The PDK used here is IHP SG13G2 with a modified .lib file: the timing, capacitance and power values were changed, while the .lef, .gds and wire RC files are unchanged. All results below are for the modified .lib, and differ from what the original PDK gives.

[src/rtl/hamming32t26d_scrubber.sv]
// hamming32t26d_scrubber
//   Background scrubber for SRAM protected by the hamming32t26d SEC-DED code.
//   It walks word addresses 0..DEPTH-1, reads each codeword, decodes it,
//   writes back single-bit-corrected words re-encoded, and logs uncorrectable
//   (double) errors. It acts as a low-priority requester behind the arbiter.
//
//   Codeword layout (extended Hamming, 26 data + 5 check + 1 overall parity):
//     bit 0               overall even parity over bits 31..1
//     bits 1,2,4,8,16     check bits; bit 2**k covers positions with index bit k set
//     remaining bits      data bits 0..25 in ascending position order
//
// Ports
//   clk_i, rst_i               clock, synchronous active-high reset
//   scrub_en_i, interval_i     enable, idle cycles between word scrubs
//   clr_cnt_i                  clear sec/ded counters and ded_valid_o
//   mem_req_o/we_o/lock_o      memory request, write flag, arbiter lock
//   mem_addr_o, mem_wdata_o    word address, re-encoded write data
//   mem_gnt_i, mem_rvalid_i    request accepted, read data valid
//   mem_rdata_i                read codeword
//   sec_cnt_o, ded_cnt_o       saturating corrected / uncorrectable counts
//   ded_addr_o, ded_valid_o    address of the latest DED and its valid flag
//   ded_irq_o, pass_done_o     one-cycle event pulses
//   busy_o                     FSM not idle
module hamming32t26d_scrubber #(
  parameter int unsigned ADDR_W   = 10,
  parameter int unsigned DEPTH    = 1024,
  parameter int unsigned PERIOD_W = 16,
  parameter int unsigned CNT_W    = 16
) (
  input  logic                clk_i,
  input  logic                rst_i,
  input  logic                scrub_en_i,
  input  logic [PERIOD_W-1:0] interval_i,
  input  logic                clr_cnt_i,
  output logic                mem_req_o,
  output logic                mem_we_o,
  output logic                mem_lock_o,
  output logic [ADDR_W-1:0]   mem_addr_o,
  output logic [31:0]         mem_wdata_o,
  input  logic                mem_gnt_i,
  input  logic                mem_rvalid_i,
  input  logic [31:0]         mem_rdata_i,
  output logic [CNT_W-1:0]    sec_cnt_o,
  output logic [CNT_W-1:0]    ded_cnt_o,
  output logic [ADDR_W-1:0]   ded_addr_o,
  output logic                ded_valid_o,
  output logic                ded_irq_o,
  output logic                pass_done_o,
  output logic                busy_o
);

  typedef enum logic [2:0] {
    S_IDLE,
    S_WAIT,
    S_RD,
    S_RD_WAIT,
    S_CHECK,
    S_WR,
    S_NEXT
  } state_t;

  state_t              state_q, state_d;
  logic [ADDR_W-1:0]   addr_q, addr_d;
  logic [PERIOD_W-1:0] wait_q, wait_d;
  logic [31:0]         rdata_q, rdata_d;
  logic [31:0]         wdata_q, wdata_d;
  logic [CNT_W-1:0]    sec_q, sec_d;
  logic [CNT_W-1:0]    ded_q, ded_d;
  logic [ADDR_W-1:0]   ded_addr_q, ded_addr_d;
  logic                ded_valid_q, ded_valid_d;
  logic                ded_irq_q, ded_irq_d;
  logic                pass_done_q, pass_done_d;

  // Positions 1,2,4,8,16 carry check bits.
  function automatic logic is_chk(input logic [4:0] p);
    return (p & (p - 5'd1)) == 5'd0;
  endfunction

  function automatic logic [31:0] enc(input logic [25:0] d);
    logic [31:0] c;
    logic [4:0]  j;
    logic        par;
    c = '0;
    j = '0;
    for (int unsigned p = 1; p < 32; p++) begin
      if (!is_chk(p[4:0])) begin
        c[p[4:0]] = d[j];
        j = j + 5'd1;
      end
    end
    for (int unsigned k = 0; k < 5; k++) begin
      par = 1'b0;
      for (int unsigned p = 1; p < 32; p++) begin
        if (!is_chk(p[4:0]) && p[k[4:0]]) par = par ^ c[p[4:0]];
      end
      c[5'd1 << k[2:0]] = par;
    end
    c[0] = ^c[31:1];
    return c;
  endfunction

  function automatic logic [25:0] extract(input logic [31:0] c);
    logic [25:0] d;
    logic [4:0]  j;
    d = '0;
    j = '0;
    for (int unsigned p = 1; p < 32; p++) begin
      if (!is_chk(p[4:0])) begin
        d[j] = c[p[4:0]];
        j = j + 5'd1;
      end
    end
    return d;
  endfunction

  // Decode of the captured word. A single error always flips overall parity;
  // syndrome 0 with bad parity means the parity bit itself was hit.
  logic [4:0]  syn;
  logic        par_err;
  logic        ded;
  logic [31:0] corrected;
  logic [31:0] reenc;

  always_comb begin
    syn = '0;
    for (int unsigned p = 1; p < 32; p++) begin
      if (rdata_q[p[4:0]]) syn = syn ^ p[4:0];
    end
    par_err   = ^rdata_q;
    corrected = rdata_q;
    if (par_err) corrected[syn] = ~corrected[syn];
    ded   = !par_err && (syn != 5'd0);
    reenc = enc(extract(corrected));
  end

  always_comb begin
    state_d     = state_q;
    addr_d      = addr_q;
    wait_d      = wait_q;
    rdata_d     = rdata_q;
    wdata_d     = wdata_q;
    sec_d       = sec_q;
    ded_d       = ded_q;
    ded_addr_d  = ded_addr_q;
    ded_valid_d = ded_valid_q;
    ded_irq_d   = 1'b0;
    pass_done_d = 1'b0;

    case (state_q)
      S_IDLE: begin
        if (scrub_en_i) begin
          wait_d  = interval_i;
          state_d = S_WAIT;
        end
      end
      S_WAIT: begin
        if (wait_q == '0) state_d = S_RD;
        else              wait_d  = wait_q - PERIOD_W'(1);
      end
      S_RD: begin
        if (mem_gnt_i) state_d = S_RD_WAIT;
      end
      S_RD_WAIT: begin
        if (mem_rvalid_i) begin
          rdata_d = mem_rdata_i;
          state_d = S_CHECK;
        end
      end
      S_CHECK: begin
        if (ded) begin
          if (ded_q != '1) ded_d = ded_q + CNT_W'(1);
          ded_addr_d  = addr_q;
          ded_valid_d = 1'b1;
          ded_irq_d   = 1'b1;
          state_d     = S_NEXT;
        end else if (reenc != rdata_q) begin
          if (sec_q != '1) sec_d = sec_q + CNT_W'(1);
          wdata_d = reenc;
          state_d = S_WR;
        end else begin
          state_d = S_NEXT;
        end
      end
      S_WR: begin
        if (mem_gnt_i) state_d = S_NEXT;
      end
      S_NEXT: begin
        if (addr_q == ADDR_W'(DEPTH - 1)) begin
          addr_d      = '0;
          pass_done_d = 1'b1;
        end else begin
          addr_d = addr_q + ADDR_W'(1);
        end
        if (scrub_en_i) begin
          wait_d  = interval_i;
          state_d = S_WAIT;
        end else begin
          state_d = S_IDLE;
        end
      end
      default: state_d = S_IDLE;
    endcase

    // Clear is applied last so it overrides an increment in the same cycle.
    if (clr_cnt_i) begin
      sec_d       = '0;
      ded_d       = '0;
      ded_valid_d = 1'b0;
    end
  end

  always_ff @(posedge clk_i) begin
    if (rst_i) begin
      state_q     <= S_IDLE;
      addr_q      <= '0;
      wait_q      <= '0;
      rdata_q     <= '0;
      wdata_q     <= '0;
      sec_q       <= '0;
      ded_q       <= '0;
      ded_addr_q  <= '0;
      ded_valid_q <= 1'b0;
      ded_irq_q   <= 1'b0;
      pass_done_q <= 1'b0;
    end else begin
      state_q     <= state_d;
      addr_q      <= addr_d;
      wait_q      <= wait_d;
      rdata_q     <= rdata_d;
      wdata_q     <= wdata_d;
      sec_q       <= sec_d;
      ded_q       <= ded_d;
      ded_addr_q  <= ded_addr_d;
      ded_valid_q <= ded_valid_d;
      ded_irq_q   <= ded_irq_d;
      pass_done_q <= pass_done_d;
    end
  end

  assign mem_req_o   = (state_q == S_RD) || (state_q == S_WR);
  assign mem_we_o    = (state_q == S_WR);
  assign mem_lock_o  = (state_q == S_RD) || (state_q == S_RD_WAIT) ||
                       (state_q == S_CHECK) || (state_q == S_WR);
  assign mem_addr_o  = addr_q;
  assign mem_wdata_o = wdata_q;
  assign sec_cnt_o   = sec_q;
  assign ded_cnt_o   = ded_q;
  assign ded_addr_o  = ded_addr_q;
  assign ded_valid_o = ded_valid_q;
  assign ded_irq_o   = ded_irq_q;
  assign pass_done_o = pass_done_q;
  assign busy_o      = (state_q != S_IDLE);

endmodule

[config.mk]
export PLATFORM = ihp-sg13g2
export DESIGN_NAME = hamming32t26d_scrubber
export DESIGN_NICKNAME = d
export VERILOG_FILES = /design/src/rtl/hamming32t26d_scrubber.sv
export SDC_FILE = /design/constraint.sdc
export NUM_CORES = 1
export LEC_CHECK = 0
export BUFFER_PORTS_ARGS = -buffer_cell sg13g2_buf_2
export CORE_UTILIZATION = 50
export DETAILED_ROUTE_END_ITERATION = 8
export LIB_FILES = /design/modified/sg13g2_stdcell_typ_1p20V_25C.lib
export PLACE_DENSITY_LB_ADDON = 0.3
export SYNTH_ARGS = -nofsm -noshare
export SYNTH_HDL_FRONTEND = slang
export SYNTH_SLANG_ARGS = --single-unit
[constraint.sdc]
create_clock -name clk_i -period 5.45 [get_ports clk_i]
set_input_delay 0.2725 -clock clk_i [delete_from_list [all_inputs] [get_ports clk_i]]
set_output_delay 0.2725 -clock clk_i [all_outputs]
set_load 0.005 [all_outputs]
[ihp-sg13g2_excerpts/config.mk]
# Some lines of ihp-sg13g2/config.mk
# The design's config.mk overrides what is set with ?=.
export DONT_USE_CELLS += \
sg13g2_lgcp_1 \
sg13g2_sighold \
sg13g2_slgcp_1 \
sg13g2_dfrbp_2
export IO_PLACER_V ?= Metal2
export IO_PLACER_H ?= Metal3
export CORE_MARGIN ?= 17.5
export PLACE_DENSITY ?= 0.65
export MIN_ROUTING_LAYER    ?= Metal2
export MAX_ROUTING_LAYER    ?= Metal5
[ihp-sg13g2_excerpts/tech.lef]
# Some lines of ihp-sg13g2/lef/sg13g2_tech.lef
LAYER Metal2
  TYPE ROUTING ;
  DIRECTION VERTICAL ;
  PITCH 0.48 ;
  WIDTH 0.20 ;
END Metal2
LAYER Metal3
  TYPE ROUTING ;
  DIRECTION HORIZONTAL ;
  PITCH 0.42 ;
  WIDTH 0.20 ;
END Metal3
LAYER Metal4
  TYPE ROUTING ;
  DIRECTION VERTICAL ;
  PITCH 0.48 ;
  WIDTH 0.20 ;
END Metal4
LAYER Metal5
  TYPE ROUTING ;
  DIRECTION HORIZONTAL ;
  PITCH 0.42 ;
  WIDTH 0.20 ;
END Metal5
# Some lines of ihp-sg13g2/lef/sg13g2_stdcell.lef
SITE CoreSite
  CLASS CORE ;
  SIZE 0.48 BY 3.78 ;
END CoreSite
[ihp-sg13g2_excerpts/setRC.tcl]
# Some lines of ihp-sg13g2/setRC.tcl
# kohm/um and pF/um, for estimates until the routed wires are extracted.
set_layer_rc -layer Metal2 -resistance 2.53519E-03 -capacitance 1.69121E-04
set_layer_rc -layer Metal3 -resistance 1.54329E-03 -capacitance 1.82832E-04
set_layer_rc -layer Metal4 -resistance 6.31424E-04 -capacitance 1.66454E-04
set_layer_rc -layer Metal5 -resistance 6.84051E-04 -capacitance 8.57431E-05
set_wire_rc -signal -resistance 2.07259E-03 -capacitance 1.73072E-04
set_wire_rc -clock -resistance 2.48603E-03 -capacitance 1.44812E-04
[ihp-sg13g2_excerpts/modified/cells.lib]
/* modified .lib (not the original values) */
/* An excerpt, not the whole library; the values are the modified ones that the flow read. It holds,
   for a selection of cell families, the type with the most total area after synthesis of the first
   run. It also covers part of the worst setup path after layout of the first run. Delay tables are
   given for some arcs of that path, cut to the rows and columns near its slews and loads. Of an
   arc's conditions, only those that set its delay on the path are kept. The other tables are
   samples, cut to their first index points. Everything else is left out. */
/* /design/modified/sg13g2_stdcell_typ_1p20V_25C.lib (modified) */
library (sg13g2_stdcell_typ_1p20V_25C) {
  delay_model : table_lookup;
  capacitive_load_unit (1,pf);
  leakage_power_unit : "1pW";
  time_unit : "1ns";
  voltage_unit : "1V";
  nom_voltage : 1.2;
  power_lut_template (POWER_7x7ds1) {
    variable_1 : input_transition_time;
    variable_2 : total_output_net_capacitance;
  }
  lu_table_template (TIMING_DELAY_7x7ds1) {
    variable_1 : input_net_transition;
    variable_2 : total_output_net_capacitance;
  }
  power_lut_template (passive_POWER_7x1ds1) {
    variable_1 : input_transition_time;
  }
  cell (sg13g2_a21oi_1) {
    area : 9.072;
    cell_leakage_power : 95.0159;
    pin (Y) {
      direction : "output";
      function : "!((A1*A2)+B1)";
      max_capacitance : 0.3;
    }
    pin (A1) {
      direction : "input";
      capacitance : 0.0030742;
    }
    pin (A2) {
      direction : "input";
      capacitance : 0.00311048;
    }
    pin (B1) {
      direction : "input";
      capacitance : 0.00293586;
    }
  }
  cell (sg13g2_a221oi_1) {
    area : 14.5152;
    pin (Y) {
      direction : "output";
      function : "!((A1*A2)+(B1*B2)+C1)";
      max_capacitance : 0.3;
      timing () {
        related_pin : "A2";
        timing_sense : negative_unate;
        timing_type : combinational;
        when : "(A1 * B1 * !B2 * !C1)";
        cell_rise (TIMING_DELAY_7x7ds1) {
          index_1 ("0.0966, 0.174, 0.3294");
          index_2 ("0.001, 0.0234, 0.039");
          values ( \
            "0.251621, 0.591167, 0.823436", \
            "0.28637, 0.630745, 0.863384", \
            "0.338384, 0.702261, 0.937624" \
          );
        }
      }
    }
    pin (A1) {
      direction : "input";
      capacitance : 0.00302588;
    }
    pin (A2) {
      direction : "input";
      capacitance : 0.00306252;
    }
    pin (B1) {
      direction : "input";
      capacitance : 0.00298302;
    }
    pin (B2) {
      direction : "input";
      capacitance : 0.003081;
    }
    pin (C1) {
      direction : "input";
      capacitance : 0.00291302;
    }
  }
  cell (sg13g2_and4_1) {
    area : 14.5152;
    cell_leakage_power : 118.489;
    pin (X) {
      direction : "output";
      function : "(A*B*C*D)";
      max_capacitance : 0.3;
      timing () {
        related_pin : "A";
        timing_sense : positive_unate;
        timing_type : combinational;
        cell_rise (TIMING_DELAY_7x7ds1) {
          index_1 ("0.0186, 0.0966, 0.174");
          index_2 ("0.001, 0.0234, 0.039");
          values ( \
            "0.138815, 0.239913, 0.295506", \
            "0.175509, 0.277444, 0.332938", \
            "0.205478, 0.308532, 0.364396" \
          );
        }
      }
    }
    pin (A) {
      direction : "input";
      capacitance : 0.00241717;
    }
    pin (B) {
      direction : "input";
      capacitance : 0.00254571;
    }
    pin (C) {
      direction : "input";
      capacitance : 0.00254101;
    }
    pin (D) {
      direction : "input";
      capacitance : 0.00254913;
    }
  }
  cell (sg13g2_buf_1) {
    area : 7.2576;
    cell_leakage_power : 58.468;
    pin (X) {
      direction : "output";
      function : "A";
      max_capacitance : 0.3;
    }
    pin (A) {
      direction : "input";
      capacitance : 0.00239919;
    }
  }
  cell (sg13g2_buf_2) {
    area : 9.072;
    pin (X) {
      direction : "output";
      function : "A";
      max_capacitance : 0.6;
      timing () {
        related_pin : "A";
        timing_sense : positive_unate;
        timing_type : combinational;
        cell_rise (TIMING_DELAY_7x7ds1) {
          index_1 ("0.0966, 0.174, 0.3294");
          index_2 ("0.001, 0.0468, 0.078");
          values ( \
            "0.148678, 0.26191, 0.33142", \
            "0.187195, 0.302782, 0.372399", \
            "0.242939, 0.36525, 0.433733" \
          );
        }
      }
    }
    pin (A) {
      direction : "input";
      capacitance : 0.00277642;
    }
  }
  cell (sg13g2_dfrbpq_1) {
    area : 48.9888;
    cell_leakage_power : 495.201;
    pin (Q) {
      direction : "output";
      function : "IQ";
      max_capacitance : 0.3;
      timing () {
        related_pin : "CLK";
        timing_sense : non_unate;
        timing_type : rising_edge;
        cell_rise (TIMING_DELAY_7x7ds1) {
          index_1 ("0.0186, 0.0966, 0.174");
          index_2 ("0.001, 0.0234, 0.039");
          values ( \
            "0.228216, 0.323472, 0.386713", \
            "0.283069, 0.379165, 0.442576", \
            "0.320546, 0.416465, 0.47986" \
          );
        }
      }
    }
    pin (CLK) {
      direction : "input";
      capacitance : 0.0025758;
      internal_power () {
        rise_power (passive_POWER_7x1ds1) {
          index_1 ("0.0186, 0.0966");
          values ( \
            "0.00817463, 0.00788877" \
          );
        }
      }
    }
    pin (D) {
      direction : "input";
      capacitance : 0.00132025;
    }
    pin (RESET_B) {
      direction : "input";
      capacitance : 0.00473059;
    }
    ff (IQ,IQN) {
      clear : "RESET_B'";
      clocked_on : "CLK";
      next_state : "D";
    }
  }
  cell (sg13g2_inv_1) {
    area : 5.4432;
    cell_leakage_power : 39.692;
    pin (Y) {
      direction : "output";
      function : "!(A)";
      max_capacitance : 0.3;
      timing () {
        related_pin : "A";
        timing_sense : negative_unate;
        timing_type : combinational;
        cell_rise (TIMING_DELAY_7x7ds1) {
          index_1 ("0.0186, 0.0966");
          index_2 ("0.001, 0.0234, 0.039");
          values ( \
            "0.0294075, 0.121403, 0.183236", \
            "0.0569618, 0.182152, 0.246449" \
          );
        }
      }
    }
    pin (A) {
      direction : "input";
      capacitance : 0.0026954;
    }
  }
  cell (sg13g2_mux2_1) {
    area : 18.144;
    cell_leakage_power : 238.949;
    pin (X) {
      direction : "output";
      function : "(!S*A0)+(S*A1)";
      max_capacitance : 0.3;
      timing () {
        related_pin : "A0";
        timing_sense : positive_unate;
        timing_type : combinational;
        cell_rise (TIMING_DELAY_7x7ds1) {
          index_1 ("0.0186, 0.0966");
          index_2 ("0.001, 0.0234");
          values ( \
            "0.0940926, 0.1782", \
            "0.136389, 0.220893" \
          );
        }
      }
    }
    pin (A0) {
      direction : "input";
      capacitance : 0.00308641;
    }
    pin (A1) {
      direction : "input";
      capacitance : 0.00320192;
    }
    pin (S) {
      direction : "input";
      capacitance : 0.00560584;
    }
  }
  cell (sg13g2_nand2_1) {
    area : 7.2576;
    cell_leakage_power : 56.0595;
    pin (Y) {
      direction : "output";
      function : "!(A*B)";
      max_capacitance : 0.3;
    }
    pin (A) {
      direction : "input";
      capacitance : 0.0023376;
    }
    pin (B) {
      direction : "input";
      capacitance : 0.00241228;
    }
  }
  cell (sg13g2_nand2_2) {
    area : 10.8864;
    pin (Y) {
      direction : "output";
      function : "!(A*B)";
      max_capacitance : 0.6;
      timing () {
        related_pin : "A";
        timing_sense : negative_unate;
        timing_type : combinational;
        cell_fall (TIMING_DELAY_7x7ds1) {
          index_1 ("0.174, 0.3294, 0.6408");
          index_2 ("0.001, 0.0468");
          values ( \
            "0.0562272, 0.191434", \
            "0.070992, 0.244048", \
            "0.0923871, 0.32246" \
          );
        }
      }
    }
    pin (A) {
      direction : "input";
      capacitance : 0.00452921;
    }
    pin (B) {
      direction : "input";
      capacitance : 0.00462764;
    }
  }
  cell (sg13g2_nor2_1) {
    area : 7.2576;
    cell_leakage_power : 77.1189;
    pin (Y) {
      direction : "output";
      function : "!(A+B)";
      max_capacitance : 0.3;
      internal_power () {
        related_pin : "B";
        rise_power (POWER_7x7ds1) {
          index_1 ("0.0186, 0.0966");
          index_2 ("0.001, 0.0234");
          values ( \
            "0.00141704, 0.00168208", \
            "0.00136412, 0.0015214" \
          );
        }
      }
    }
    pin (A) {
      direction : "input";
      capacitance : 0.003588;
    }
    pin (B) {
      direction : "input";
      capacitance : 0.00344449;
    }
  }
  cell (sg13g2_nor3_2) {
    area : 16.3296;
    pin (Y) {
      direction : "output";
      function : "!(A+B+C)";
      max_capacitance : 0.6;
      timing () {
        related_pin : "C";
        timing_sense : negative_unate;
        timing_type : combinational;
        cell_fall (TIMING_DELAY_7x7ds1) {
          index_1 ("0.0186, 0.0966");
          index_2 ("0.001, 0.0468");
          values ( \
            "0.0232307, 0.0795411", \
            "0.0459939, 0.128749" \
          );
        }
      }
    }
    pin (A) {
      direction : "input";
      capacitance : 0.00679643;
    }
    pin (B) {
      direction : "input";
      capacitance : 0.00678712;
    }
    pin (C) {
      direction : "input";
      capacitance : 0.00657478;
    }
  }
  cell (sg13g2_o21ai_1) {
    area : 9.072;
    cell_leakage_power : 82.316;
    pin (Y) {
      direction : "output";
      function : "!((A1+A2)*B1)";
      max_capacitance : 0.3;
      timing () {
        related_pin : "A1";
        timing_sense : negative_unate;
        timing_type : combinational;
        cell_rise (TIMING_DELAY_7x7ds1) {
          index_1 ("0.0186, 0.0966, 0.174");
          index_2 ("0.001, 0.0234");
          values ( \
            "0.0969202, 0.324259", \
            "0.138255, 0.371246", \
            "0.165132, 0.411459" \
          );
        }
      }
    }
    pin (A1) {
      direction : "input";
      capacitance : 0.00354013;
    }
    pin (A2) {
      direction : "input";
      capacitance : 0.00350763;
    }
    pin (B1) {
      direction : "input";
      capacitance : 0.00337011;
    }
  }
  cell (sg13g2_or2_1) {
    area : 9.072;
    cell_leakage_power : 58.5964;
    pin (X) {
      direction : "output";
      function : "(A+B)";
      max_capacitance : 0.3;
      timing () {
        related_pin : "A";
        timing_sense : positive_unate;
        timing_type : combinational;
        cell_rise (TIMING_DELAY_7x7ds1) {
          index_1 ("0.0186, 0.0966");
          index_2 ("0.001, 0.0234, 0.039");
          values ( \
            "0.0851137, 0.184735, 0.250319", \
            "0.141231, 0.241642, 0.307306" \
          );
        }
      }
    }
    pin (A) {
      direction : "input";
      capacitance : 0.00244406;
    }
    pin (B) {
      direction : "input";
      capacitance : 0.00227415;
    }
  }
  cell (sg13g2_tiehi) {
    area : 7.2576;
    cell_leakage_power : 45.8722;
    pin (L_HI) {
      direction : "output";
      function : "1";
    }
  }
  cell (sg13g2_xnor2_1) {
    area : 14.5152;
    cell_leakage_power : 109.07;
    pin (Y) {
      direction : "output";
      function : "!(A^B)";
      max_capacitance : 0.3;
      timing () {
        related_pin : "A";
        timing_sense : non_unate;
        timing_type : combinational;
        cell_rise (TIMING_DELAY_7x7ds1) {
          index_1 ("0.0186, 0.0966, 0.174, 0.3294");
          index_2 ("0.001, 0.0234, 0.039, 0.0648, 0.108");
          values ( \
            "0.0745227, 0.255389, 0.378595, 0.582403, 0.92298", \
            "0.112255, 0.299459, 0.423164, 0.6271, 0.967964", \
            "0.135695, 0.337523, 0.462297, 0.666312, 1.00744", \
            "0.166976, 0.404851, 0.53764, 0.745669, 1.0877" \
          );
        }
      }
      internal_power () {
        related_pin : "B";
        rise_power (POWER_7x7ds1) {
          index_1 ("0.0186, 0.0966, 0.174");
          index_2 ("0.001, 0.0234");
          values ( \
            "0.00509098, 0.00506982", \
            "0.00487518, 0.00497608", \
            "0.00487875, 0.004985" \
          );
        }
      }
    }
    pin (A) {
      direction : "input";
      capacitance : 0.00505961;
    }
    pin (B) {
      direction : "input";
      capacitance : 0.00457948;
    }
  }
}
# results with the modified .lib
After elaboration in Yosys (flattened, before gate mapping)
Cells that the tools add are included.
Operators by class
  add/subtract/negate cells: 4
  order comparisons: 2
  equal/unequal tests: 17
  mux-type cells: 52
  bitwise logic cells: 104
  reduce and logical (&&, ||, !) cells: 25
Operators with widths (count)
  two-way mux 5 bit: 16
  bitwise XOR 1 bit: 70
  adder 16 x 1 -> 16 bit (second input constant): 2
  bitwise mux 32 bit: 1
  two-way mux 16 bit: 2
  two-way mux 32 bit: 1
  two-way mux 4 bit: 8
  inequality test 16 bit (second input constant): 2
  inequality test 32 bit: 1
  case mux 16 bit (2 select lines): 1
  XOR reduction 32 bit: 1
  XOR reduction 31 bit: 1
  NOT 3 bit: 10
  two-way mux 3 bit: 9
  case mux 3 bit (7 select lines): 1
  NOT 2 bit: 10
  NOT 4 bit: 5
  logical NOT 16 bit: 1
  subtractor 16 x 1 -> 16 bit (second input constant): 1
  adder 10 x 1 -> 10 bit (second input constant): 1
  == test 10 bit (second input constant): 1
  two-way mux 10 bit: 1
  inequality test 2 bit (second input constant): 5
  == test 3 bit (second input constant): 3
  24 further kinds: 50
Word-level totals
  flip-flop bits (word level): 138
  output and inout port bits: 91

Logic depth before layout (Yosys ltp)
Gate-level depths: netlist of the first run.
  depth in word-level cells: 82
  depth in mapped cells: 23
  mapped depth without buffers: 17

Worst setup path before layout of the first run
No wires, ideal clock.
  path type: register to register
  start: reg rdata_q[23]
  end: reg state_q[1]
  library setup time: 0.178 ns
  data arrival time: 4.691 ns
  data required time: 5.272 ns
  slack: 0.581 ns
  cell stages (with the launch flop): 22
  cells stage by stage: dfrbpq_1 > buf_8 > xnor2_1 > xnor2_1 > xnor2_1 > xor2_1 > buf_2 > mux4_1 > a22oi_1 > nand2_2 > a221oi_1 > buf_4 > xnor2_1 > a221oi_1 > buf_2 > xnor2_1 > xnor2_1 > xnor2_1 > xor2_1 > xnor2_1 > xnor2_1 > a21o_1
Between the ends
  longest elaborated chain between the ends: 42
  elaborated cells on any way between the ends: 106
Ends and longest elaborated chain
  start, declared: line 65  | logic [31:0] rdata_q, rdata_d;
  start signal, assigned: line 229  | rdata_q <= rdata_d;
  two-way mux 5 bit: line 127  | if (rdata_q[p[4:0]]) syn = syn ^ p[4:0];
  NOT 2 bit (no line)
  two-way mux 5 bit: line 127
  NOT 3 bit (no line)
  two-way mux 5 bit: line 127
  NOT 3 bit (no line)
  two-way mux 5 bit: line 127
  NOT 4 bit (no line)
  (+13 left out)
  bitwise mux 32 bit: line 131  | if (par_err) corrected[syn] = ~corrected[syn];
  two-way mux 32 bit: line 131
  bitwise XOR 1 bit (14 in a row): line 94  | if (!is_chk(p[4:0]) && p[k[4:0]]) par = par ^ c[p[4:0]];
  XOR reduction 31 bit: line 98  | c[0] = ^c[31:1];
  inequality test 32 bit: line 176  | end else if (reenc != rdata_q) begin
  two-way mux 2 bit: line 176
  two-way mux 2 bit *: line 170  | if (ded) begin
  case mux 3 bit (7 select lines) *: line 149  | case (state_q)
  end signal, assigned: line 226  | state_q <= state_d;
  end, declared: line 62  | state_t state_q, state_d;
Every way passes the cells marked *; elsewhere a longest branch is shown, timed or not. The select of a mux whose other input is x is not followed.
A chain may end at the register's enable or synchronous reset.

Final worst setup path of the first run
  start: reg rdata_q[31]
  end: reg state_q[1]
Between the ends
  longest elaborated chain between the ends: 26
  elaborated cells on any way between the ends: 90
Ends and longest elaborated chain (line)
  two-way mux 5 bit: 127
  < comparator 5 x 6 -> 1 bit (not written as such) or >= comparator 5 x 1 -> 1 bit (tied branches): 131
  logical AND 1 bit (not written as such): 131
  two-way mux 1 bit (not written as such): 131
  demux 1 bit (select 5 bit): 131
  bitwise mux 32 bit: 131
  two-way mux 32 bit: 131
  bitwise XOR 1 bit (14 in a row): 94
  XOR reduction 31 bit: 98
  inequality test 32 bit: 176
  two-way mux 2 bit: 176
  two-way mux 2 bit *: 170
  case mux 3 bit (7 select lines) *: 149
Marked as above.

Use of the excerpt's cells after synthesis of the first run
Cells by type
  dfrbpq_1: count 138, area of all instances 6760.5 um^2
  xnor2_1: count 111, area of all instances 1611.2 um^2
  nand2_1: count 151, area of all instances 1095.9 um^2
  nor2_1: count 152, area of all instances 1103.2 um^2
  a21oi_1: count 87, area of all instances 789.3 um^2
  mux2_1: count 34, area of all instances 616.9 um^2
  buf_1: count 66, area of all instances 479.0 um^2
  o21ai_1: count 44, area of all instances 399.2 um^2
  a221oi_1: count 19, area of all instances 275.8 um^2
  buf_2: count 20, area of all instances 181.4 um^2
  inv_1: count 28, area of all instances 152.4 um^2
  or2_1: count 16, area of all instances 145.2 um^2
  and4_1: count 9, area of all instances 130.6 um^2
  nor3_2: count 1, area of all instances 16.3 um^2
  nand2_2: count 1, area of all instances 10.9 um^2
  tiehi: count 1, area of all instances 7.3 um^2
  other types (18): count 237, area of all instances 2918.5 um^2
  all cells: count 1115, area of all instances 16693.4 um^2

Worst setup path after layout of the first run, arc by arc
With extracted wires. A load is pins plus wire; the timer also models wire resistance, so a delay can differ from the table's value at that load.
Start of the path
  path type: register to register
  launch clock arrival: 0.6443 ns
Arcs
  dfrbpq_1: timing arc CLK -> Q, edge in and out rise -> rise, wire delay to the input 0.0000 ns, input transition 0.0387 ns, fanout 3, output load 0.0200 pF, cell delay 0.3232 ns, arrival at the output 0.9675 ns
  xor2_1: timing arc B -> X, edge in and out rise -> rise, wire delay to the input 0.0003 ns, input transition 0.1295 ns, fanout 2, output load 0.0124 pF, cell delay 0.2489 ns, arrival at the output 1.2167 ns
  xnor2_1: timing arc A -> Y, edge in and out rise -> rise, wire delay to the input 0.0000 ns, input transition 0.1757 ns, fanout 2, output load 0.0111 pF, cell delay 0.2273 ns, arrival at the output 1.4441 ns
  xnor2_1: timing arc A -> Y, edge in and out rise -> rise, wire delay to the input 0.0000 ns, input transition 0.1823 ns, fanout 8, output load 0.0433 pF, cell delay 0.4997 ns, arrival at the output 1.9438 ns
  xnor2_1: timing arc B -> Y, edge in and out rise -> rise, wire delay to the input 0.0009 ns, input transition 0.5166 ns, fanout 4, output load 0.0194 pF, cell delay 0.4454 ns, arrival at the output 2.3901 ns
  buf_1: timing arc A -> X, edge in and out rise -> rise, wire delay to the input 0.0003 ns, input transition 0.3750 ns, fanout 1, output load 0.0105 pF, cell delay 0.2682 ns, arrival at the output 2.6586 ns
  nor3_2: timing arc C -> Y, edge in and out rise -> fall, wire delay to the input 0.0002 ns, input transition 0.0957 ns, fanout 1, output load 0.0054 pF, cell delay 0.0536 ns, arrival at the output 2.7124 ns
  a22oi_1: timing arc A2 -> Y, edge in and out fall -> rise, wire delay to the input 0.0000 ns, input transition 0.0901 ns, fanout 2, output load 0.0096 pF, cell delay 0.2374 ns, arrival at the output 2.9499 ns
  nand2_2: timing arc A -> Y, edge in and out rise -> fall, wire delay to the input 0.0001 ns, input transition 0.2002 ns, fanout 2, output load 0.0126 pF, cell delay 0.0946 ns, arrival at the output 3.0446 ns
  a221oi_1: timing arc C1 -> Y, edge in and out fall -> rise, wire delay to the input 0.0001 ns, input transition 0.0702 ns, fanout 3, output load 0.0148 pF, cell delay 0.3111 ns, arrival at the output 3.3559 ns
  xnor2_1: timing arc A -> Y, edge in and out rise -> fall, wire delay to the input 0.0002 ns, input transition 0.4156 ns, fanout 1, output load 0.0042 pF, cell delay 0.2106 ns, arrival at the output 3.5666 ns
  a221oi_1: timing arc A2 -> Y, edge in and out fall -> rise, wire delay to the input 0.0000 ns, input transition 0.1190 ns, fanout 1, output load 0.0048 pF, cell delay 0.3189 ns, arrival at the output 3.8856 ns
  buf_2: timing arc A -> X, edge in and out rise -> rise, wire delay to the input 0.0000 ns, input transition 0.2180 ns, fanout 3, output load 0.0241 pF, cell delay 0.2621 ns, arrival at the output 4.1477 ns
  buf_8: timing arc A -> X, edge in and out rise -> rise, wire delay to the input 0.0003 ns, input transition 0.1018 ns, fanout 3, output load 0.0175 pF, cell delay 0.1620 ns, arrival at the output 4.3100 ns
  xnor2_1: timing arc A -> Y, edge in and out rise -> rise, wire delay to the input 0.0001 ns, input transition 0.0412 ns, fanout 2, output load 0.0096 pF, cell delay 0.1559 ns, arrival at the output 4.4660 ns
  a221oi_1: timing arc C1 -> Y, edge in and out rise -> fall, wire delay to the input 0.0000 ns, input transition 0.1607 ns, fanout 1, output load 0.0060 pF, cell delay 0.1380 ns, arrival at the output 4.6040 ns
  nor4_1: timing arc B -> Y, edge in and out fall -> rise, wire delay to the input 0.0001 ns, input transition 0.2251 ns, fanout 1, output load 0.0073 pF, cell delay 0.2534 ns, arrival at the output 4.8575 ns
  xor2_1: timing arc B -> X, edge in and out rise -> rise, wire delay to the input 0.0001 ns, input transition 0.2073 ns, fanout 1, output load 0.0060 pF, cell delay 0.2242 ns, arrival at the output 5.0818 ns
  xnor2_1: timing arc A -> Y, edge in and out rise -> rise, wire delay to the input 0.0000 ns, input transition 0.1252 ns, fanout 2, output load 0.0106 pF, cell delay 0.2037 ns, arrival at the output 5.2855 ns
  xnor2_1: timing arc B -> Y, edge in and out rise -> rise, wire delay to the input 0.0002 ns, input transition 0.1720 ns, fanout 1, output load 0.0035 pF, cell delay 0.1764 ns, arrival at the output 5.4621 ns
  a21o_1: timing arc A1 -> X, edge in and out rise -> rise, wire delay to the input 0.0000 ns, input transition 0.1156 ns, fanout 1, output load 0.0020 pF, cell delay 0.2128 ns, arrival at the output 5.6749 ns
At the end point
  data arrival time: 5.6749 ns
  data required time: 5.9375 ns
  slack: 0.2626 ns

# results with the modified .lib
==> results.ini, run 1 <==
[critical_path]
worst_path_max_delay_cell=xnor2_1
cp_data_required_time_ps=5940
worstSetupEndpointType=register
cp_max_fo=8
worstPathArrival_ps=5670
path_delay_family=XOR/XNOR gates
crit_buf_inv=3
path_common_cell=xnor2_1
cp-start-kind=register
path_class=register to register
worstPathCellList=xor2_1 -> xnor2_1 -> xnor2_1 -> xnor2_1 -> buf_1 -> nor3_2 -> a22oi_1 -> nand2_2 -> a221oi_1 -> xnor2_1 -> a221oi_1 -> buf_2 -> buf_8 -> xnor2_1 -> a221oi_1 -> nor4_1 -> xor2_1 -> xnor2_1 -> xnor2_1 -> a21o_1
cpPeakStageDelay_ps=500

[final_layout]
drive_above_1_share_pct=14.4
final_util_pct=66.2
n_antenna_cell=0
stdcell_area_um2=21500
area_growth_pct=28.5
layout.nets=1590

[outcome]
violations=max-fanout violations
status=finished, violations left

[power_and_ir_drop]
power.density_nw_per_um2=146
peakVddDrop_mv=4.36
cellLeakagePower_nw=616

[clock_network]
clock-root-buffer=buf_8
cts.sinks=138
clockBufferDepth=3
numCtsBuffers=49
cts_tree=done
clock_latency_ps=660
clk_pin_slew_ps=50
cts_htree_levels=5

[floorplan]
die_w_um=218
die_area_um2=47400
core_area_um2=32400
die_h_um=218
row_count=47
start_util_pct=51.5
io_pins=145
tap_cells=0

[detailed_routing]
wl_metal3_um=17000
drt_first_pass_iters=5
drtIter0Drc=466
wl_metal2_um=18700
viasPerCell=5.73
wirelength_um=37800
drc_errors=0
vias=8847
wl_metal4_um=1980
wire_per_inst_um=24.5
ant_nets=0
top_layer=Metal5

[global_routing]
track_usage_pct=10.4
grt_pass1_wl_um=58300
grt_start_max_net_pins=17
antenna_found_initial=0
first_global_vias=8829
overflow=0

[synthesis]
ys_ff_latch=138
yosysWarnings=1
syn_inst=1115
synth_top_area_share_pct=40.5
yosys.area.top_type=dfrbpq_1
synth_area_per_cell_um2=15.0
synthTopCellsByArea=dfrbpq_1 40%, xnor2_1 9.7%, nor2_1 6.6%, nand2_1 6.6%, a21oi_1 4.7%
seq_area_frac_synth_pct=40.5
synth_area_um2=16700
ys_types=34

[placement]
finalWeightedCongestion=0.590
placed_cell_area_um2=19000
hpwl_um=29300
place_worst_setup_slack_ps=37.4
portBuffers=144

[sta]
hold_ws_ps=47.7
slew_violations=0
skew_ps=19.0
fanout_violations=1
period_share_pct=95.2
hold_viol=0
setup_viol=0
finalCriticalPeriod_ps=5190
worst_pin_slew_ps=517
fin_ws_ps=263
slew_headroom_pct=79.4
timing.fmax_mhz=193

[hold_path]
hp-class=input pin to register

[flow_run]
cap_violations=0

[state kept, by name (all words and copies together) (netlist names)]
name         count
ded_irq_o        1
wait_q          16
state_q          3
ded_addr_o      10
mem_addr_o      10
rdata_q         32
ded_valid_o      1
ded_cnt_o       16
sec_cnt_o       16
pass_done_o      1
mem_wdata_o     32
[placed cells by master (no fill, tap or decap), drive strengths merged]
cell / n
xnor2: 111
and4: 9
o21ai: 44
nand2b: 17
or4: 2
nor2: 152
nand2: 152
a22oi: 23
a21oi: 89
and2: 14
buf: 346
nor3: 35
mux4: 5
nor4: 8
nor2b: 6
xor2: 53
tiehi: 138
and3: 3
a21o: 17
dlygate4sd3: 34
or3: 3
nand4: 13
a221oi: 19
mux2: 34
dfrbpq: 138
or2: 16
inv: 38
nand3b: 6
nand3: 19
[cells in the mapped netlist (all sizes together)]
library cell and count:
and4 9, or3 3, buf 98, nor3 35, a21oi 89, nand4 13
xnor2 111, a221oi 19, mux2 34, nand2b 17, nor4 8, nand3 19
nand2 152, tiehi 1, and2 14, o21ai 44, inv 28, or2 16
xor2 53, nor2b 6, dfrbpq 138, a21o 17, a22oi 23, nand3b 6
or4 2, nor2 152, and3 3, mux4 5
[routing by layer]
layer / GRT usage (%) / vias up
Metal5: 0 / -
Metal2: 25.6 / 4004
Metal1: - / 4546
Metal4: 0.352 / 6
Metal3: 16.7 / 291
[stage by stage]
stage	setup TNS (ps)	total power [mW]	instances
3_5_place_dp	0	1.89	1416
5_1_grt	-93.5	3.29	1544
3_3_place_gp	0	1.88	1416
2_1_floorplan	0	1.71	1252
4_1_cts	0	3.08	1509
6_report	0	3.13	1544
[where the power goes]
part / switching [mW] / internal, mW
registers: 0.0306 / 1.07
clock network: 0.371 / 0.795
logic: 0.533 / 0.329
total: 0.934 / 2.20
[path summary, 6_finish.rpt]
kind	from	to	slack, ps	depth (start not counted)
setup / recovery	rdata_q[31]$_SDFFE_PP0P_	state_q[1]$_SDFFE_PP0P_	260	20
hold / removal	interval_i[0]	wait_q[0]$_SDFFE_PP0P_	50	3
setup reg to reg	rdata_q[31]$_SDFFE_PP0P_	state_q[1]$_SDFFE_PP0P_	260	20
hold reg to reg	mem_wdata_o[21]$_SDFFE_PP0P_	mem_wdata_o[21]$_SDFFE_PP0P_	430	2
[repair_timing]
| action | 4_1_cts | 5_1_grt |
|---|---|---|
| resized for setup | 0 | 20 |
| endpoints found under the setup margin | 1 | 7 |
| hold buffers | 34 | 0 |
| setup buffers | 0 | 35 |
| pin swaps | 1 | 43 |
| endpoints found under the hold margin | 34 | 0 |
[layout make-up]
class	count	area, um2
clock buffer	49	1500
clock inverter	10	54.4
fill	1659	10900
inverter	28	152
multi-input combinational	850	8890
sequential	138	6770
tie	138	1000
timing repair buffer	331	3080
[logic make-up (layout without fill, tap and decap cells)]
| group | count (synthesis) | in the layout | synth area share (%) |
|---|---|---|---|
| AOI/OAI and AO/OA | 192 | 192 | 11.7 |
| xor gates and xnor gates | 164 | 164 | 14.3 |
| buffers and inverters | 126 | 418 | 6.29 |
| DFF | 138 | 138 | 40.5 |
| muxes | 39 | 39 | 4.84 |
| other | 1 | 138 | 0.0435 |
| and+or+nand+nor | 455 | 455 | 22.3 |
[worst register-to-register path, stage delays in order (launching register included)]
cell,delay [ps]
dfrbpq_1,320
xor2_1,250
xnor2_1,230
xnor2_1,500
xnor2_1,450
buf_1,270
nor3_2,50
a22oi_1,240
nand2_2,90
a221oi_1,310
xnor2_1,210
a221oi_1,320
buf_2,260
buf_8,160
xnor2_1,160
a221oi_1,140
nor4_1,250
xor2_1,220
xnor2_1,200
xnor2_1,180
a21o_1,210
Note: power is estimated with default switching activity, not from simulation.
==> run 2, diff against run 1 <==
- CORE_ASPECT_RATIO: default -> 1.75
# results with the modified .lib
==> run 2 against run 1 <==
- the flow still finishes with violations (max-fanout violations)
- critical endpoint unchanged
- combinational power rose by 5.6%
- utilization shrank 0.79 points
- clock power about the same
- register-to-register slack lost 150 ps
- total power is 2.0% higher
- global-route usage grew 0.34 points
- maximum frequency shrank 2.8%
- via count is 2.2% higher
- worst setup slack got worse by 150 ps
- final area hardly changed
- die area increased by 1.1%
==> results.ini, run 2 (synthesized netlist as in run 1, its figures left out) <==
[floorplan]
die_w_um=173
start_util_pct=50.9
row_count=63
core_area_um2=32800
die_area_um2=47900
io_pins=145
die_h_um=277
tap_cells=0

[clock_network]
clock_latency_ps=650
cts_htree_levels=5
clock-root-buffer=buf_8
cts_tree=done
clk_pin_slew_ps=50
numCtsBuffers=49
cts.sinks=138
clockBufferDepth=3

[sta]
timing.fmax_mhz=187
rsz0062_at_grt=yes
hold_ws_ps=60.4
slew_headroom_pct=80.8
finalCriticalPeriod_ps=5340
skew_ps=9.94
fin_ws_ps=114
fanout_violations=1
setup_viol=0
slew_violations=0
setup_tns_ps=0
hold_viol=0
period_share_pct=97.9
worst_pin_slew_ps=482

[placement]
place_worst_setup_slack_ps=-170
portBuffers=144
hpwl_um=30900
finalWeightedCongestion=0.622
placed_cell_area_um2=18900

[power_and_ir_drop]
power_mw=3.19
pwr-share-clk_pct=36.9
power.switching_uw=980
p_comb_share_pct=28.5
seq_power_share_pct=34.6
power.density_nw_per_um2=149
cell_internal_pwr_mw=2.21
cellLeakagePower_nw=631
peakVddDrop_mv=4.77
p_sw_share_pct=30.7

[global_routing]
track_usage_pct=10.8
grt_start_max_net_pins=17
overflow=0
grt_pass1_wl_um=58800
first_global_vias=8442
antenna_found_initial=0

[final_layout]
stdcell_area_um2=21500
area_growth_pct=28.6
layout.nets=1598
drive_above_1_share_pct=14.5
final_cell_mix=156 x buf_2, 152 x nor2_1, 150 x nand2_1, 147 x buf_1, 138 x tiehi
n_antenna_cell=0
fill_cells=1711
layout_commonest_cell=buf_2

[detailed_routing]
drt_first_pass_iters=5
ant_nets=0
drc_errors=0
wire_per_inst_um=25.4
wl_metal4_um=3240
viasPerCell=5.83
wl_metal3_um=14000
vias=9042
wirelength_um=39500
drtIter0Drc=623
wl_metal2_um=22200
top_layer=Metal5

[hold_path]
hp-class=input pin to register
worstHoldEndpoint=wait_q[0]$_SDFFE_PP0P_
min_from=interval_i[0]
whs_path_depth=3

[critical_path]
path_class=register to register
reg2reg_slack_ps=110
r2r-start=rdata_q[27]$_SDFFE_PP0P_
worstSetupEndpointType=register
r2r-end=state_q[1]$_SDFFE_PP0P_
cp_data_required_time_ps=5930
worstPathArrival_ps=5810
r2r_cells=20
cp-start-kind=register
cp_max_fo=8

[flow_run]
cap_violations=0

[outcome]
violations=max-fanout violations
status=finished, violations left

run 2: cell types whose count changed in the layout (fill, tap and decap cells not counted), moves of 2 or more:
cell and delta:
nor2_2 -2, buf_8 -3, dfrbpq_1 -3, nor2_1 +2, buf_1 +9, buf_2 +3
dfrbpq_2 +3
run 2: routing by layer:
metal	GRT usage (%)	vias up
Metal5	0	-
Metal4	0.962	5
Metal3	13.2	397
Metal2	31.2	4067
Metal1	-	4573
run 2: cell type report:
cell class,count,area [um2],share of cell area (%)
tie cells,138,1000,4.67
multi-input cells,850,8890,41.4
clock inverters,10,54.4,0.254
repair buffers,339,3080,14.4
inverters,28,152,0.710
clock buffers,49,1500,7.01
flip-flops and latches,138,6780,31.6
run 2: what timing repair did:
action / 4_1_cts / 5_1_grt
resized for setup: 0 / 19
gates cloned: 0 / 0
hold endpoints to repair: 36 / 0
endpoints found under the setup margin: 2 / 6
hold buffers: 34 / 0
setup buffers: 2 / 46
pin swaps: 2 / 39
run 2: per-stage QoR:
step,utilization (%),cells
2_1_floorplan,-,1252
3_3_place_gp,57.7,1411
3_5_place_dp,57.7,1411
4_1_cts,64.2,1506
5_1_grt,65.4,1552
6_report,65.4,1552
run 2: worst max-delay path by stage:
stage | startpoint | endpoint
2_1_floorplan | rdata_q[23]$_SDFFE_PP0P_ | state_q[1]$_SDFFE_PP0P_
3_3_place_gp | rdata_q[27]$_SDFFE_PP0P_ | state_q[1]$_SDFFE_PP0P_
3_5_place_dp | rdata_q[27]$_SDFFE_PP0P_ | state_q[1]$_SDFFE_PP0P_
4_1_cts | rdata_q[27]$_SDFFE_PP0P_ | state_q[1]$_SDFFE_PP0P_
5_1_grt | rdata_q[27]$_SDFFE_PP0P_ | state_q[1]$_SDFFE_PP0P_
6_report | rdata_q[27]$_SDFFE_PP0P_ | state_q[1]$_SDFFE_PP0P_
run 2: critical path, stage by stage, from the launching register on:
cell      delay [ps]
dfrbpq_2         370
xnor2_1          180
xnor2_1          250
xnor2_1          240
xor2_1           320
buf_2            270
buf_1            140
nor2_1            50
a21o_1           250
or2_1            190
a221oi_1         410
xnor2_1          240
a221oi_1         340
buf_2            260
xnor2_1          240
xnor2_1          300
xnor2_1          290
xor2_1           230
xnor2_1          190
xnor2_1          180
a21o_1           220
run 2: power groups by stage:
stage	registers, mW	logic, mW	clock network (mW)
global placement	1.12	0.779	0
global route	1.11	0.994	1.24
detailed placement	1.12	0.795	0
floorplan	1.10	0.605	0
finish	1.11	0.910	1.18
CTS	1.10	0.817	1.19
==> run 3, diff against run 2 <==
- ABC_AREA: default -> 1
- CORE_UTILIZATION: 50 -> 35
# results with the modified .lib
==> run 3 against run 2 <==
- the flow still finishes with violations (max-fanout violations)
- die area up 43%
- synthesized cell count up 31%
- first-iteration DRC count down 14%
- register-to-register slack better by 900 ps
- via count up 4.5%
- synthesized area up 6.9%
- worst setup slack better by 900 ps
- non-clock buffer count down 139
- critical endpoint unchanged
- highest routed layer is now Metal4
==> results.ini, run 3 <==
[outcome]
status=finished, violations left
violations=max-fanout violations

[critical_path]
cp-start-kind=register
cp_data_required_time_ps=5790
path_common_cell=nand2_1
path_class=register to register
cpPeakStageDelay_ps=560
cp_max_fo=7
worst_path_max_delay_cell=xnor2_1
worstPathArrival_ps=4780
worstSetupEndpointType=register

[power_and_ir_drop]
power.density_nw_per_um2=218
cellLeakagePower_nw=1440
peakVddDrop_mv=18.9
power_mw=4.83

[floorplan]
row_count=78
die_area_um2=68700
die_h_um=334
io_pins=145
start_util_pct=35.5
core_area_um2=50200
tap_cells=0
die_w_um=206

[detailed_routing]
ant_nets=0
vias=9452
drt_first_pass_iters=5
drc_errors=0
wire_per_inst_um=21.8
wirelength_um=39200
drtIter0Drc=534
viasPerCell=5.24

[synthesis]
synth_area_um2=17900
ys_ff_latch=138
syn_inst=1458
ys_types=35
yosysWarnings=1
yosys.area.top_type=dfrbpq_1
yosys_most_used_dff=dfrbpq_1
seq_area_frac_synth_pct=37.9
synthTopCellsByArea=dfrbpq_1 38%, nand2_1 15%, inv_1 7.0%, o21ai_1 5.7%, nand3_1 4.8%
yosys-top-cells-count=365 x nand2_1, 229 x inv_1, 138 x dfrbpq_1
synth_compound_area_share_pct=11.0
synth_comb_area_leader=simple AND/OR/NAND/NOR gates
yosysMostFrequentCell=nand2_1
synth_area_per_cell_um2=12.2
synth_xor_area_share_pct=5.04
synthSimpleGateAreaFrac_pct=34.4
synthMuxAreaShare_pct=0.102
synth_top_area_share_pct=37.9

[sta]
rsz0062_at_grt=no
finalCriticalPeriod_ps=4440
hold_viol=0
period_share_pct=81.5
setup_viol=0
skew_ps=12.6
worst_pin_slew_ps=583
setup_tns_ps=0
slew_violations=0
fin_ws_ps=1010
fanout_violations=1
timing.fmax_mhz=225
slew_headroom_pct=76.8

[hold_path]
hp-class=input pin to register

[final_layout]
layout.area.seq_um2=6760
layout.nets=1849
area_growth_pct=24.4
n_antenna_cell=0
multiInputGateArea_um2=9020
final_cell_mix=365 x nand2_1, 239 x inv_1, 145 x buf_2, 138 x dfrbpq_1, 138 x tiehi
layout_commonest_cell=nand2_1
stdcell_area_um2=22200
final_util_pct=44.2
drive_above_1_share_pct=16.0
fill_cells=3207

[clock_network]
ctsResizeCount=0
clockBufferDepth=3
cts_tree=done
clock-root-buffer=buf_16
clk_pin_slew_ps=30
cts_hold_buffers=1
numCtsBuffers=49
cts.sinks=138
postCtsSetupBuffers=0
clock_latency_ps=520
cts_htree_levels=5

[global_routing]
antenna_found_initial=0
grt_start_max_net_pins=17
grt_pass1_wl_um=60700
busiest_layer=Metal2
metal3_usage_pct=10.6
grtUsagemetal2_pct=20.9
track_usage_pct=7.69
metal4_usage_pct=0.253
overflow=0
first_global_vias=9088

[flow_run]
cap_violations=0

[placement]
portBuffers=144
place_worst_setup_slack_ps=995
placed_cell_area_um2=19900
hpwl_um=32200
finalWeightedCongestion=0.486

run 3: changes by cell type in the layout (fill, tap and decap cells not counted), sizes merged, moves of 41 or more:
cell   delta
inv     +222
xor2     -41
nand3    +76
xnor2    -61
buf     -106
o21ai    +68
nand2   +261
run 3: worst paths after layout:
kind,slack [ps],endpoint,start,cells after the start
max,1010,state_q[1]$_SDFFE_PP0P_,rdata_q[27]$_SDFFE_PP0P_,31
min,100,ded_valid_o$_SDFFE_PP0P_,clr_cnt_i,4
max reg2reg,1010,state_q[1]$_SDFFE_PP0P_,rdata_q[27]$_SDFFE_PP0P_,31
min reg2reg,420,ded_addr_o[7]$_SDFFE_PP0P_,ded_addr_o[7]$_SDFFE_PP0P_,2
run 3: critical path: cells and delay by family (launching register included):
family	cells	cell delay, ps
xor gates and xnor gates	4	1410
and+or+nand+nor	23	1840
buffers and inverters	4	640
DFF	1	390
run 3: final cells by class:
type	count	area share [%]
Tie cell	138	4.51
Clock inverter	10	0.245
Timing Repair Buffer	200	7.76
Clock buffer	49	10.0
Multi-Input combinational cell	1018	40.6
Inverter	250	6.38
Sequential cell	138	30.4
run 3: cell families after synthesis:
family | count (synthesis)
flops | 138
xor+xnor | 62
other cells | 1
buf+inv | 301
compound gates | 201
mux | 1
simple gates | 754
run 3: per-stage QoR:
| stage | std cells | hold WS (ps) |
|---|---|---|
| after global placement | 1743 | 410 |
| final | 1803 | 96.0 |
| after global routing | 1803 | 33.2 |
| after CTS | 1803 | 13.0 |
| after floorplan | 1595 | 406 |
| after detailed placement | 1743 | 411 |
run 3: routing by layer:
layer / wire (um) / up-vias
Metal2: 22500 / 4072
Metal1: - / 5167
Metal3: 15100 / 213
Metal5: 0 / -
Metal4: 1690 / 0
run 3: power breakdown:
part	internal, mW	total, mW	switching (mW)
registers	1.23	1.33	0.0991
clock network	1.17	1.64	0.460
logic	0.677	1.87	1.19
total	3.08	4.83	1.75
